`config.mk`:
```
export PLATFORM = asap7
export DESIGN_NAME = line_cmd_sequencer
export DESIGN_NICKNAME = d
export VERILOG_FILES = /design/src/rtl/line_cmd_sequencer.sv
export SDC_FILE = /design/constraint.sdc
export NUM_CORES = 1
export LEC_CHECK = 0
export BUFFER_PORTS_ARGS = -buffer_cell BUFx2_ASAP7_75t_R
export CAP_MARGIN = 20
export CORE_AREA = 1 1 19.3 19.5
export CORNER = TC
export CTS_CLUSTER_DIAMETER = 8
export DETAILED_ROUTE_END_ITERATION = 16
export DIE_AREA = 0 0 20.3 20.5
export GPL_TIMING_DRIVEN = 0
export SYNTH_ARGS = -nofsm -noshare
export SYNTH_HDL_FRONTEND = slang
export SYNTH_SLANG_ARGS = --single-unit
```
`constraint.sdc`:
```
# times in ps, capacitances in fF
create_clock -name clk -period 475 [get_ports clk]
set_input_delay 0 -clock clk [delete_from_list [all_inputs] [get_ports clk]]
set_output_delay 0 -clock clk [all_outputs]
set_load 1 [all_outputs]
```
`src/rtl/line_cmd_sequencer.sv`:
```
// line_cmd_sequencer: command front end for the line engine.
// Decodes a 32-bit command stream (STOP / COLOR / LINE / POLYLINE), keeps the
// current colour and endpoint pair, and walks the engine through its
// colour -> point0 -> point1 -> trigger handshake one line at a time.
module line_cmd_sequencer #(
    parameter int CNT_W = 16
) (
    input  logic             clk,
    input  logic             rst,
    input  logic             start,
    input  logic [31:0]      cmd_data,
    input  logic             cmd_valid,
    output logic             cmd_ready,
    input  logic             LE_ready,
    output logic [31:0]      LE_color,
    output logic [19:0]      LE_point,
    output logic             LE_color_valid,
    output logic             LE_point0_valid,
    output logic             LE_point1_valid,
    output logic             LE_trigger,
    output logic             busy,
    output logic             done,
    output logic             bad_opcode,
    output logic [CNT_W-1:0] lines_drawn
);

    localparam logic [7:0] OP_STOP  = 8'h00;
    localparam logic [7:0] OP_COLOR = 8'h01;
    localparam logic [7:0] OP_LINE  = 8'h02;
    localparam logic [7:0] OP_POLY  = 8'h03;

    typedef enum logic [3:0] {
        S_IDLE,
        S_FETCH,
        S_GET_P0,
        S_GET_P1,
        S_WAIT_RDY,
        S_SEND_C,
        S_SEND_P0,
        S_SEND_P1,
        S_TRIG,
        S_HOLD,
        S_DRAIN
    } state_t;

    state_t            state_q, state_d;
    logic [31:0]       color_q, color_d;
    logic [19:0]       p0_q, p0_d;
    logic [19:0]       p1_q, p1_d;
    logic [7:0]        rem_q, rem_d;
    logic              poly_q, poly_d;
    logic [31:0]       le_color_q, le_color_d;
    logic [19:0]       le_point_q, le_point_d;
    logic              color_vld_q, color_vld_d;
    logic              p0_vld_q, p0_vld_d;
    logic              p1_vld_q, p1_vld_d;
    logic              trig_q, trig_d;
    logic              done_q, done_d;
    logic              bad_q, bad_d;
    logic [CNT_W-1:0]  lines_q, lines_d;

    logic              accept;
    logic [7:0]        opcode;
    logic [7:0]        poly_n;

    // Words are only taken while fetching an opcode or one of its operands;
    // there is no buffering anywhere else.
    assign cmd_ready = (state_q == S_FETCH) || (state_q == S_GET_P0) ||
                       (state_q == S_GET_P1);
    assign accept    = cmd_valid && cmd_ready;
    assign opcode    = cmd_data[31:24];
    assign poly_n    = cmd_data[7:0];

    assign busy            = (state_q != S_IDLE);
    assign done            = done_q;
    assign bad_opcode      = bad_q;
    assign lines_drawn     = lines_q;
    assign LE_color        = le_color_q;
    assign LE_point        = le_point_q;
    assign LE_color_valid  = color_vld_q;
    assign LE_point0_valid = p0_vld_q;
    assign LE_point1_valid = p1_vld_q;
    assign LE_trigger      = trig_q;

    // Next-state and next-output decode. Strobes are computed for the state
    // being entered so that each registered strobe coincides with its state.
    always_comb begin
        // NOTE: every signal written here gets its default first; a path that
        // leaves one unassigned would infer a latch.
        state_d     = state_q;
        color_d     = color_q;
        p0_d        = p0_q;
        p1_d        = p1_q;
        rem_d       = rem_q;
        poly_d      = poly_q;
        le_color_d  = le_color_q;
        le_point_d  = le_point_q;
        lines_d     = lines_q;
        bad_d       = bad_q;
        color_vld_d = 1'b0;
        p0_vld_d    = 1'b0;
        p1_vld_d    = 1'b0;
        trig_d      = 1'b0;
        done_d      = 1'b0;

        case (state_q)
            S_IDLE: begin
                if (start) begin
                    state_d = S_FETCH;
                end
            end

            S_FETCH: begin
                if (accept) begin
                    case (opcode)
                        OP_STOP: begin
                            state_d = S_IDLE;
                            done_d  = 1'b1;
                        end
                        OP_COLOR: begin
                            color_d = {8'h00, cmd_data[23:0]};
                        end
                        OP_LINE: begin
                            poly_d  = 1'b0;
                            state_d = S_GET_P0;
                        end
                        OP_POLY: begin
                            // N=0 carries no operands: stay and fetch again.
                            if (poly_n != 8'd0) begin
                                poly_d  = 1'b1;
                                rem_d   = poly_n - 8'd1;
                                state_d = S_GET_P0;
                            end
                        end
                        default: begin
                            bad_d = 1'b1;
                        end
                    endcase
                end
            end

            S_GET_P0: begin
                if (accept) begin
                    p0_d = cmd_data[19:0];
                    // A one-point polyline consumes its point and draws nothing.
                    if (!poly_q || (rem_q != 8'd0)) begin
                        state_d = S_GET_P1;
                    end else begin
                        state_d = S_FETCH;
                    end
                end
            end

            S_GET_P1: begin
                if (accept) begin
                    p1_d    = cmd_data[19:0];
                    state_d = S_WAIT_RDY;
                    if (poly_q) begin
                        rem_d = rem_q - 8'd1;
                    end
                end
            end

            S_WAIT_RDY: begin
                if (LE_ready) begin
                    state_d     = S_SEND_C;
                    le_color_d  = color_q;
                    color_vld_d = 1'b1;
                end
            end

            S_SEND_C: begin
                state_d    = S_SEND_P0;
                le_point_d = p0_q;
                p0_vld_d   = 1'b1;
            end

            S_SEND_P0: begin
                state_d    = S_SEND_P1;
                le_point_d = p1_q;
                p1_vld_d   = 1'b1;
            end

            S_SEND_P1: begin
                state_d = S_TRIG;
                trig_d  = 1'b1;
                lines_d = lines_q + CNT_W'(1);
            end

            S_TRIG: begin
                state_d = S_HOLD;
            end

            // The engine may still show ready for a cycle after the trigger,
            // so ready is not looked at here.
            S_HOLD: begin
                state_d = S_DRAIN;
            end

            S_DRAIN: begin
                if (LE_ready) begin
                    if (poly_q && (rem_q != 8'd0)) begin
                        p0_d    = p1_q;
                        state_d = S_GET_P1;
                    end else begin
                        state_d = S_FETCH;
                    end
                end
            end

            default: begin
                state_d = S_IDLE;
            end
        endcase
    end

    // State and output registers with synchronous reset; a reset mid-line
    // drops the handshake on the next edge.
    always_ff @(posedge clk) begin
        // NOTE: sequential state uses non-blocking assignments so every
        // register samples the pre-edge values of the others.
        if (rst) begin
            state_q     <= S_IDLE;
            color_q     <= '0;
            p0_q        <= '0;
            p1_q        <= '0;
            rem_q       <= '0;
            poly_q      <= 1'b0;
            le_color_q  <= '0;
            le_point_q  <= '0;
            color_vld_q <= 1'b0;
            p0_vld_q    <= 1'b0;
            p1_vld_q    <= 1'b0;
            trig_q      <= 1'b0;
            done_q      <= 1'b0;
            bad_q       <= 1'b0;
            lines_q     <= '0;
        end else begin
            state_q     <= state_d;
            color_q     <= color_d;
            p0_q        <= p0_d;
            p1_q        <= p1_d;
            rem_q       <= rem_d;
            poly_q      <= poly_d;
            le_color_q  <= le_color_d;
            le_point_q  <= le_point_d;
            color_vld_q <= color_vld_d;
            p0_vld_q    <= p0_vld_d;
            p1_vld_q    <= p1_vld_d;
            trig_q      <= trig_d;
            done_q      <= done_d;
            bad_q       <= bad_d;
            lines_q     <= lines_d;
        end
    end

endmodule

```
==> results of run 1 <==
==> power groups by stage <==
stage,Sequential (mW),Combinational (mW),Clock (mW)
after global routing,0.429,0.273,0.372
after CTS,0.428,0.259,0.360
final,0.428,0.260,0.357
after floorplan,0.438,0.195,0
after detailed placement,0.441,0.242,0
after global placement,0.442,0.241,0
==> worst max-delay path: cells and delay by family, from the launching register on <==
kind / cells / cell delay [ps]
AOI/OAI and AO/OA: 1 / 17
buffers and inverters: 3 / 73
DFF: 1 / 54
and+or+nand+nor: 5 / 237
==> flip-flops by register name (all words and copies together), names as in the netlist <==
name / flops
bad_opcode: 1
color_q: 24
LE_color_valid: 1
rem_q: 8
lines_drawn: 16
done: 1
p0_q: 20
LE_trigger: 1
state_q: 4
LE_point1_valid: 1
LE_point: 20
p1_q: 20
LE_color: 24
poly_q: 1
LE_point0_valid: 1
==> how the worst max path moves through the flow <==
stage                     startpoint         endpoint  slack [ps]
after floorplan           state_q[0]  lines_drawn[14]          94
after global placement    state_q[0]  lines_drawn[14]          80
after detailed placement  state_q[0]  lines_drawn[14]          78
after CTS                 state_q[0]  lines_drawn[14]          77
after global routing      state_q[0]  lines_drawn[14]          70
final                     state_q[0]  lines_drawn[14]          77
==> final cells by class <==
cell class	count	area (sq um)
sequential	143	41.7
inverter	106	4.64
timing repair buffer	220	16.0
buffer	64	4.90
multi-input combinational	451	47.9
tap	136	3.97
tie	8	0.350
clock buffer	18	3.57
fill	1631	209
clock inverter	14	2.97
==> routing by layer <==
layer / vias up / global-route usage, % / share of wire [%]
M5: 0 / 1.25 / 2.0
M2: 4152 / 16.0 / 42
M3: 345 / 13.5 / 48
M4: 66 / 2.44 / 7.5
M6: 0 / 0 / 0
M7: - / 0 / 0
M1: 3087 / - / -
==> per-stage QoR <==
| step | instances | utilization [%] | worst slack, ps | hold slack (ps) |
|---|---|---|---|---|
| 2_1_floorplan | 772 | - | 94.2 | 10.6 |
| 5_1_grt | 1160 | 37.6 | 70.0 | 0.329 |
| 3_5_place_dp | 1011 | 33.1 | 77.7 | 34.6 |
| 3_3_place_gp | 1011 | 33.1 | 79.9 | 35.5 |
| 4_1_cts | 1157 | 37.5 | 76.9 | 0.258 |
| 6_report | 1160 | 37.6 | 76.7 | 2.98 |
==> logic make-up after synthesis <==
group | after synthesis | share of synthesized area (%)
XOR/XNOR | 7 | 1.15
AND/OR/NAND/NOR | 222 | 20.3
buffers and inverters | 170 | 9.61
AO/OA/AOI/OAI | 222 | 26.9
flip-flops | 143 | 42.0
other | 1 | 0.0441
==> placed cells by master (no fill, tap or decap), types with 2 or more instances in the layout <==
cell	synthesis	layout
BUFx2	60	280
DFFHQNx1	143	143
OA211x2	119	119
NAND2x1	110	110
INVx1	106	106
NOR2x1	28	28
AO21x1	28	28
OA21x2	27	27
AOI211x1	22	22
AND3x1	20	20
OR3x1	20	20
BUFx10	0	17
OAI21x1	11	11
AND2x2	10	10
OR2x2	9	9
TIELOx1	1	8
OR4x1	7	7
OR5x1	6	6
AOI21x1	5	5
AND4x1	5	5
CKINVDCx6p67	0	5
BUFx6f	3	3
AOI221x1	3	3
XOR2x2	3	3
XNOR2x2	3	3
INVx6	0	3
INVx5	0	3
NOR3x1	2	2
OA31x2	2	2
AND5x1	2	2
==> impl_metrics.json, run 1 <==
{
  "outcome": "finished clean",
  "fin_setup_tns_ps": 0,
  "pwr-share-comb_pct": 24.9,
  "gp_congestion": 0.560,
  "clk_latency_ps": 85,
  "ctsResizeCount": 0,
  "initial_core_util_pct": 29.6,
  "cp-start-kind": "register",
  "synthTopCellsByCount": "DFFHQNx1, OA211x2, NAND2x1",
  "worstSetupEndpointType": "register",
  "grt_pass1_wl_mm": 3.62,
  "die_x_um": 20.3,
  "cts_num_sinks": 143,
  "setup_viol": 0,
  "grt_remaining_overflow": 0,
  "synth_top_area_cell": "DFFHQNx1",
  "drive_gt1_share_pct": 48.0,
  "post-dp-hpwl_mm": 1.68,
  "place_area_sq_um": 111,
  "die_y_um": 20.5,
  "wl_m3_mm": 1.13,
  "critPathSlowestCell": "OR5x1",
  "firstDrtPassIters": 4,
  "port_buffers": 103,
  "nets": 1048,
  "areaGrowthSynthToFinish_pct": 27.1,
  "postCtsSetupBuffers": 0,
  "crit_required_ps": 547,
  "period_needed_ps": 398,
  "max_freq_mhz": 2510,
  "wl_per_cell_um": 2.02,
  "cp.arrival_ps": 470,
  "drtIter0Drc": 190,
  "r2r_cells": 9,
  "synth.distinct_cells": 36,
  "vias_per_cell": 6.59,
  "power.internal_uw": 712,
  "cts-buffers-inserted": 17,
  "synth.most_common_cell": "DFFHQNx1",
  "antennaDiodeCount": 0,
  "dr_wl_m4_um": 176,
  "hold_class": "in2reg",
  "drc": 0,
  "track_usage_pct": 6.85,
  "synth_area_leaders": "DFFHQNx1, OA211x2, NAND2x1",
  "clockBufferDepth": 2,
  "synth_area_sq_um": 99.2,
  "slew_headroom_pct": 70.8,
  "grt_max_degree": 17,
  "ys_warn_count": 1,
  "stdcell_area_sq_um": 126,
  "min_period_over_period_pct": 83.8,
  "critPathKind": "reg2reg",
  "num_vias": 7650,
  "cts_max_level": 4,
  "yosysTopAreaCellShare_pct": 42.0,
  "cts_root_buf": "BUFx4",
  "r2r_end": "lines_drawn[14]",
  "synth-seq-area-share_pct": 42.0,
  "io_pins": 113,
  "hold_end": "done",
  "core_sq_um": 335,
  "rsz0062_at_grt": "no",
  "drt-total-wl_mm": 2.34,
  "ctsHoldBuffers": 114,
  "p_switching_uw": 332,
  "wl_m2_um": 989,
  "r2r_slack_ps": 77,
  "cts_tree": "built",
  "tightestPinTransition_ps": 93.3,
  "maxCapViolCount": 0,
  "netSwitchingFraction_pct": 31.8,
  "cts.reportedPaths.clkPinSlew_ps": 18,
  "cp_common_cell": "OR5x1",
  "hold_path_depth": 6,
  "grt_pass1_vias": 7219,
  "reg2reg_from": "state_q[0]",
  "p_per_area_nw_per_um2": 8290,
  "clkPwrFrac_pct": 34.2,
  "p_total_mw": 1.04,
  "syn-instance-count": 765,
  "fin_skew_ps": 5.58,
  "syn_avg_cell_area_sq_um": 0.130,
  "maxSlewViolCount": 0,
  "ys.flop_type": "DFFHQNx1",
  "irDropWorstVdd_v": 0.00346,
  "critPathMaxFanout": 10,
  "hold_viol_final": 0,
  "die_area_sq_um": 416,
  "power.share.sequential_pct": 41.0,
  "cp_cell_sequence": "BUFx6f -> OR2x2 -> BUFx6f -> OR5x1 -> OR5x1 -> BUFx3 -> OR5x1 -> OAI21x1 -> AND3x2",
  "max_stage_delay_ps": 68,
  "synth-seq-cells": 143,
  "async_reset_ff_share_pct": 0,
  "placement_rows": 68,
  "p_leak_nw": 125,
  "detail-route-antenna-nets": 0,
  "hold_start": "cmd_data[26]"
}
Note: power is estimated with default switching activity, not from simulation.
==> run 2: changes to the inputs <==
clock period = 404 ps   (was 475 ps; I/O delays follow)
==> impl_metrics.json, run 2 (same netlist as run 1, synthesis figures left out) <==
{
  "outcome": "finished clean",
  "cp.arrival_ps": 460,
  "grt_remaining_overflow": 0,
  "critPathSlowestCell": "OR5x1",
  "grt_max_degree": 17,
  "postCtsSetupBuffers": 0,
  "final_cell_mix": "BUFx2, DFFHQNx1, OA211x2",
  "p_total_mw": 1.23,
  "initial_core_util_pct": 29.6,
  "setup_ws_ps": 15.6,
  "worstSetupEndpointType": "register",
  "detail-route-antenna-nets": 0,
  "clk_latency_ps": 85,
  "cp_common_cell": "OR5x1",
  "cts_num_sinks": 143,
  "max_freq_mhz": 2570,
  "dp_cells": 1011,
  "post-dp-hpwl_mm": 1.68,
  "clockBufferDepth": 2,
  "maxCapViolCount": 0,
  "grt_pass1_vias": 7219,
  "maxSlewViolCount": 0,
  "critPathMaxFanout": 10,
  "period_needed_ps": 388,
  "fin_skew_ps": 5.60,
  "cts.reportedPaths.clkPinSlew_ps": 18,
  "num_vias": 7682,
  "placement_rows": 68,
  "p_leak_nw": 125,
  "grt_pass1_wl_mm": 3.62,
  "cts_max_level": 4,
  "vias_per_cell": 6.62,
  "rsz0062_at_grt": "no",
  "setup_viol": 0,
  "post-route-util_pct": 37.6,
  "drtIter0Drc": 172,
  "antennaDiodeCount": 0,
  "crit_family": "simple AND/OR/NAND/NOR gates",
  "critical_path_buf_inv_count": 3,
  "ctsResizeCount": 0,
  "cp_cell_sequence": "BUFx6f -> OR2x2 -> BUFx6f -> OR5x1 -> OR5x1 -> BUFx3 -> OR5x1 -> OAI21x1 -> AND3x2",
  "drt-total-wl_mm": 2.35,
  "drive_gt1_share_pct": 48.0,
  "core_sq_um": 335,
  "die_x_um": 20.3,
  "port_buffers": 103,
  "die_y_um": 20.5,
  "nFillCells": 1631,
  "holdWs_ps": 2.85,
  "min_period_over_period_pct": 96.1,
  "track_usage_pct": 6.85,
  "stdcell_area_sq_um": 126,
  "place_area_sq_um": 111,
  "cts-buffers-inserted": 17,
  "io_pins": 113,
  "dpl_worst_slack_ps": 6.74,
  "max_stage_delay_ps": 62,
  "nets": 1048,
  "fin_cells": 1160,
  "areaGrowthSynthToFinish_pct": 27.1,
  "hold_viol_final": 0,
  "firstDrtPassIters": 4,
  "multi_input_area_sq_um": 47.9,
  "cp-start-kind": "register",
  "irDropWorstVdd_v": 0.00406,
  "die_area_sq_um": 416,
  "p_per_area_nw_per_um2": 9750,
  "slew_headroom_pct": 70.7,
  "crit_required_ps": 476,
  "wl_per_cell_um": 2.02,
  "cts_root_buf": "BUFx4",
  "critPathKind": "reg2reg",
  "tightestPinTransition_ps": 93.6,
  "fin_setup_tns_ps": 0,
  "final_common_cell": "BUFx2",
  "register_area_sq_um": 41.7,
  "gp_congestion": 0.560,
  "drc": 0,
  "hold_class": "in2reg",
  "cts_tree": "built"
}
-- run 2: metal layers --
| metal | vias to the layer above | track usage [%] | wire length, um |
|---|---|---|---|
| M5 | 0 | 1.25 | 47 |
| M6 | 0 | 0 | 0 |
| M7 | - | 0 | 0 |
| M4 | 63 | 2.44 | 182 |
| M1 | 3087 | - | - |
| M3 | 365 | 13.5 | 1120 |
| M2 | 4167 | 16.0 | 992 |
-- run 2: layout make-up --
class	count	share of cell area [%]
timing repair buffer	220	12.7
clock buffer	18	2.83
buffer	64	3.89
sequential	143	33.1
clock inverter	14	2.36
inverter	106	3.68
multi-input combinational	451	38.0
tap	136	3.15
tie	8	0.278
-- run 2: worst min-delay path: cells and delay by family --
family        cells  cell delay (ps)
buf+inv           4               53
simple gates      2               49
-- run 2: worst paths after layout --
path / startpoint / endpoint / slack (ps) / cells after the start
max: state_q[0] / lines_drawn[14] / 16 / 9
min: cmd_data[26] / done / 3 / 6
max reg2reg: state_q[0] / lines_drawn[14] / 16 / 9
min reg2reg: LE_point[18] / LE_point[18] / 58 / 1
-- run 2: report_power, final --
part | internal, mW | switching, mW
clock | 0.211 | 0.209
sequential | 0.478 | 0.0254
combinational | 0.149 | 0.156
-- run 2: repair_timing --
| item | in CTS | in global routing |
|---|---|---|
| hold buffers | 114 | 3 |
| endpoints found under the setup margin | 0 | 1 |
| hold endpoints to repair | 98 | 3 |
==> run 3: changes to the inputs <==
CORE_AREA = 3 3 21.3 21.5   (was 1 1 19.3 19.5)
DIE_AREA = 0 0 24.3 24.5   (was 0 0 20.3 20.5)
==> impl_metrics.json, run 3 (same netlist as run 1, synthesis figures left out) <==
{
  "outcome": "finished clean",
  "fin_skew_ps": 5.92,
  "grt_max_degree": 17,
  "p_per_area_nw_per_um2": 9840,
  "dp_cells": 1009,
  "maxCapViolCount": 0,
  "drc": 0,
  "irDropWorstVdd_v": 0.00364,
  "cts_num_sinks": 143,
  "fin_setup_tns_ps": 0,
  "core_sq_um": 330,
  "post-dp-hpwl_mm": 1.95,
  "port_buffers": 103,
  "cts.reportedPaths.clkPinSlew_ps": 18,
  "cp-start-kind": "register",
  "initial_core_util_pct": 30.0,
  "nFillCells": 1628,
  "drtIter0Drc": 221,
  "wl_m2_mm": 1.04,
  "rsz0062_at_grt": "no",
  "cp.arrival_ps": 466,
  "critPathKind": "reg2reg",
  "cts-buffers-inserted": 17,
  "vias_per_cell": 6.57,
  "worstSetupEndpointType": "register",
  "drive_gt1_share_pct": 48.2,
  "grt_pass1_wl_mm": 3.93,
  "cts_root_buf": "BUFx4",
  "max_stage_delay_ps": 69,
  "clockBufferDepth": 2,
  "gp_congestion": 0.563,
  "hold_class": "in2reg",
  "nets": 1050,
  "io_pins": 113,
  "crit_required_ps": 476,
  "wl_per_cell_um": 2.28,
  "cp_cell_sequence": "BUFx6f -> OR2x2 -> BUFx6f -> OR5x2 -> OR5x1 -> BUFx3 -> OR5x1 -> OAI21x1 -> AND3x2",
  "slew_headroom_pct": 71.1,
  "final_cell_mix": "BUFx2, DFFHQNx1, OA211x2",
  "dr_wl_m4_um": 276,
  "die_area_sq_um": 595,
  "clk_latency_ps": 86,
  "grt_remaining_overflow": 0,
  "firstDrtPassIters": 4,
  "fin_cells": 1160,
  "placement_rows": 67,
  "cts_tree": "built",
  "max_freq_mhz": 2540,
  "final_common_cell": "BUFx2",
  "period_needed_ps": 394,
  "wl_m3_mm": 1.25,
  "grt_pass1_vias": 7140,
  "cts_max_level": 4,
  "hold_viol_final": 0,
  "critPathMaxFanout": 9,
  "tightestPinTransition_ps": 92.3,
  "p_leak_nw": 125,
  "crit_family": "simple AND/OR/NAND/NOR gates",
  "setup_viol": 0,
  "critical_path_buf_inv_count": 3,
  "maxSlewViolCount": 0,
  "antennaDiodeCount": 0,
  "critPathSlowestCell": "OR5x2",
  "postCtsSetupBuffers": 0,
  "drt-total-wl_mm": 2.64,
  "min_period_over_period_pct": 97.6,
  "detail-route-antenna-nets": 0,
  "areaGrowthSynthToFinish_pct": 27.3,
  "die_y_um": 24.5,
  "track_usage_pct": 5.27,
  "num_vias": 7617,
  "die_x_um": 24.3
}
-- run 3: what timing repair did --
action | CTS | global route
endpoints found under the hold margin | 97 | 7
setup endpoints to repair | 0 | 1
resized for setup | 0 | 1
hold buffers | 112 | 7
-- run 3: path summary, 6_finish.rpt --
path / from / to / slack (ps) / cells past startpoint
hold / removal: rst / LE_point[2] / 2 / 5
hold reg to reg: LE_point[7] / LE_point[7] / 58 / 1
setup / recovery: state_q[1] / lines_drawn[14] / 10 / 9
setup reg to reg: state_q[1] / lines_drawn[14] / 10 / 9
-- run 3: per-layer routing --
metal | vias to the layer above | global-route usage (%) | share of wire (%)
M7 | - | 0 | 0
M6 | 0 | 0 | 0
M5 | 2 | 1.18 | 3.0
M4 | 65 | 2.78 | 10
M3 | 367 | 10.5 | 47
M2 | 4091 | 11.2 | 39
M1 | 3092 | - | -
-- run 3: report_power, final --
part | internal [mW] | switching, mW | total, mW
Combinational | 0.149 | 0.158 | 0.308
Sequential | 0.477 | 0.0250 | 0.503
Clock | 0.223 | 0.209 | 0.432
-- run 3: metrics by stage --
step                      worst slack (ps)  hold WS [ps]  utilization, %  total power [mW]  cell area [sq um]
after floorplan                       23.2          10.6               -             0.744               99.5
after global placement                8.01          35.8            33.6             0.805                111
after detailed placement              6.24          35.0            33.6             0.806                111
after CTS                             6.99          1.05            38.1              1.25                126
after global routing                 0.145         0.385            38.2              1.28                126
final                                 9.78          1.70            38.2              1.24                126
-- run 3: worst register-to-register path, stage by stage, from the launching register on --
cell	delay (ps)
DFFHQNx1	54
BUFx6f	25
OR2x2	26
BUFx6f	21
OR5x2	69
OR5x1	51
BUFx3	26
OR5x1	63
OAI21x1	17
AND3x2	29
-- run 3: layout make-up --
cell class | count | area [sq um] | area share, %
repair buffers | 222 | 16.2 | 12.8
flip-flops and latches | 143 | 41.7 | 33.0
clock inverters | 14 | 2.87 | 2.27
plain buffers | 64 | 4.90 | 3.88
tie cells | 8 | 0.350 | 0.277
inverters | 106 | 4.64 | 3.67
multi-input cells | 451 | 47.9 | 37.9
clock buffers | 18 | 3.81 | 3.01
well taps | 134 | 3.91 | 3.09
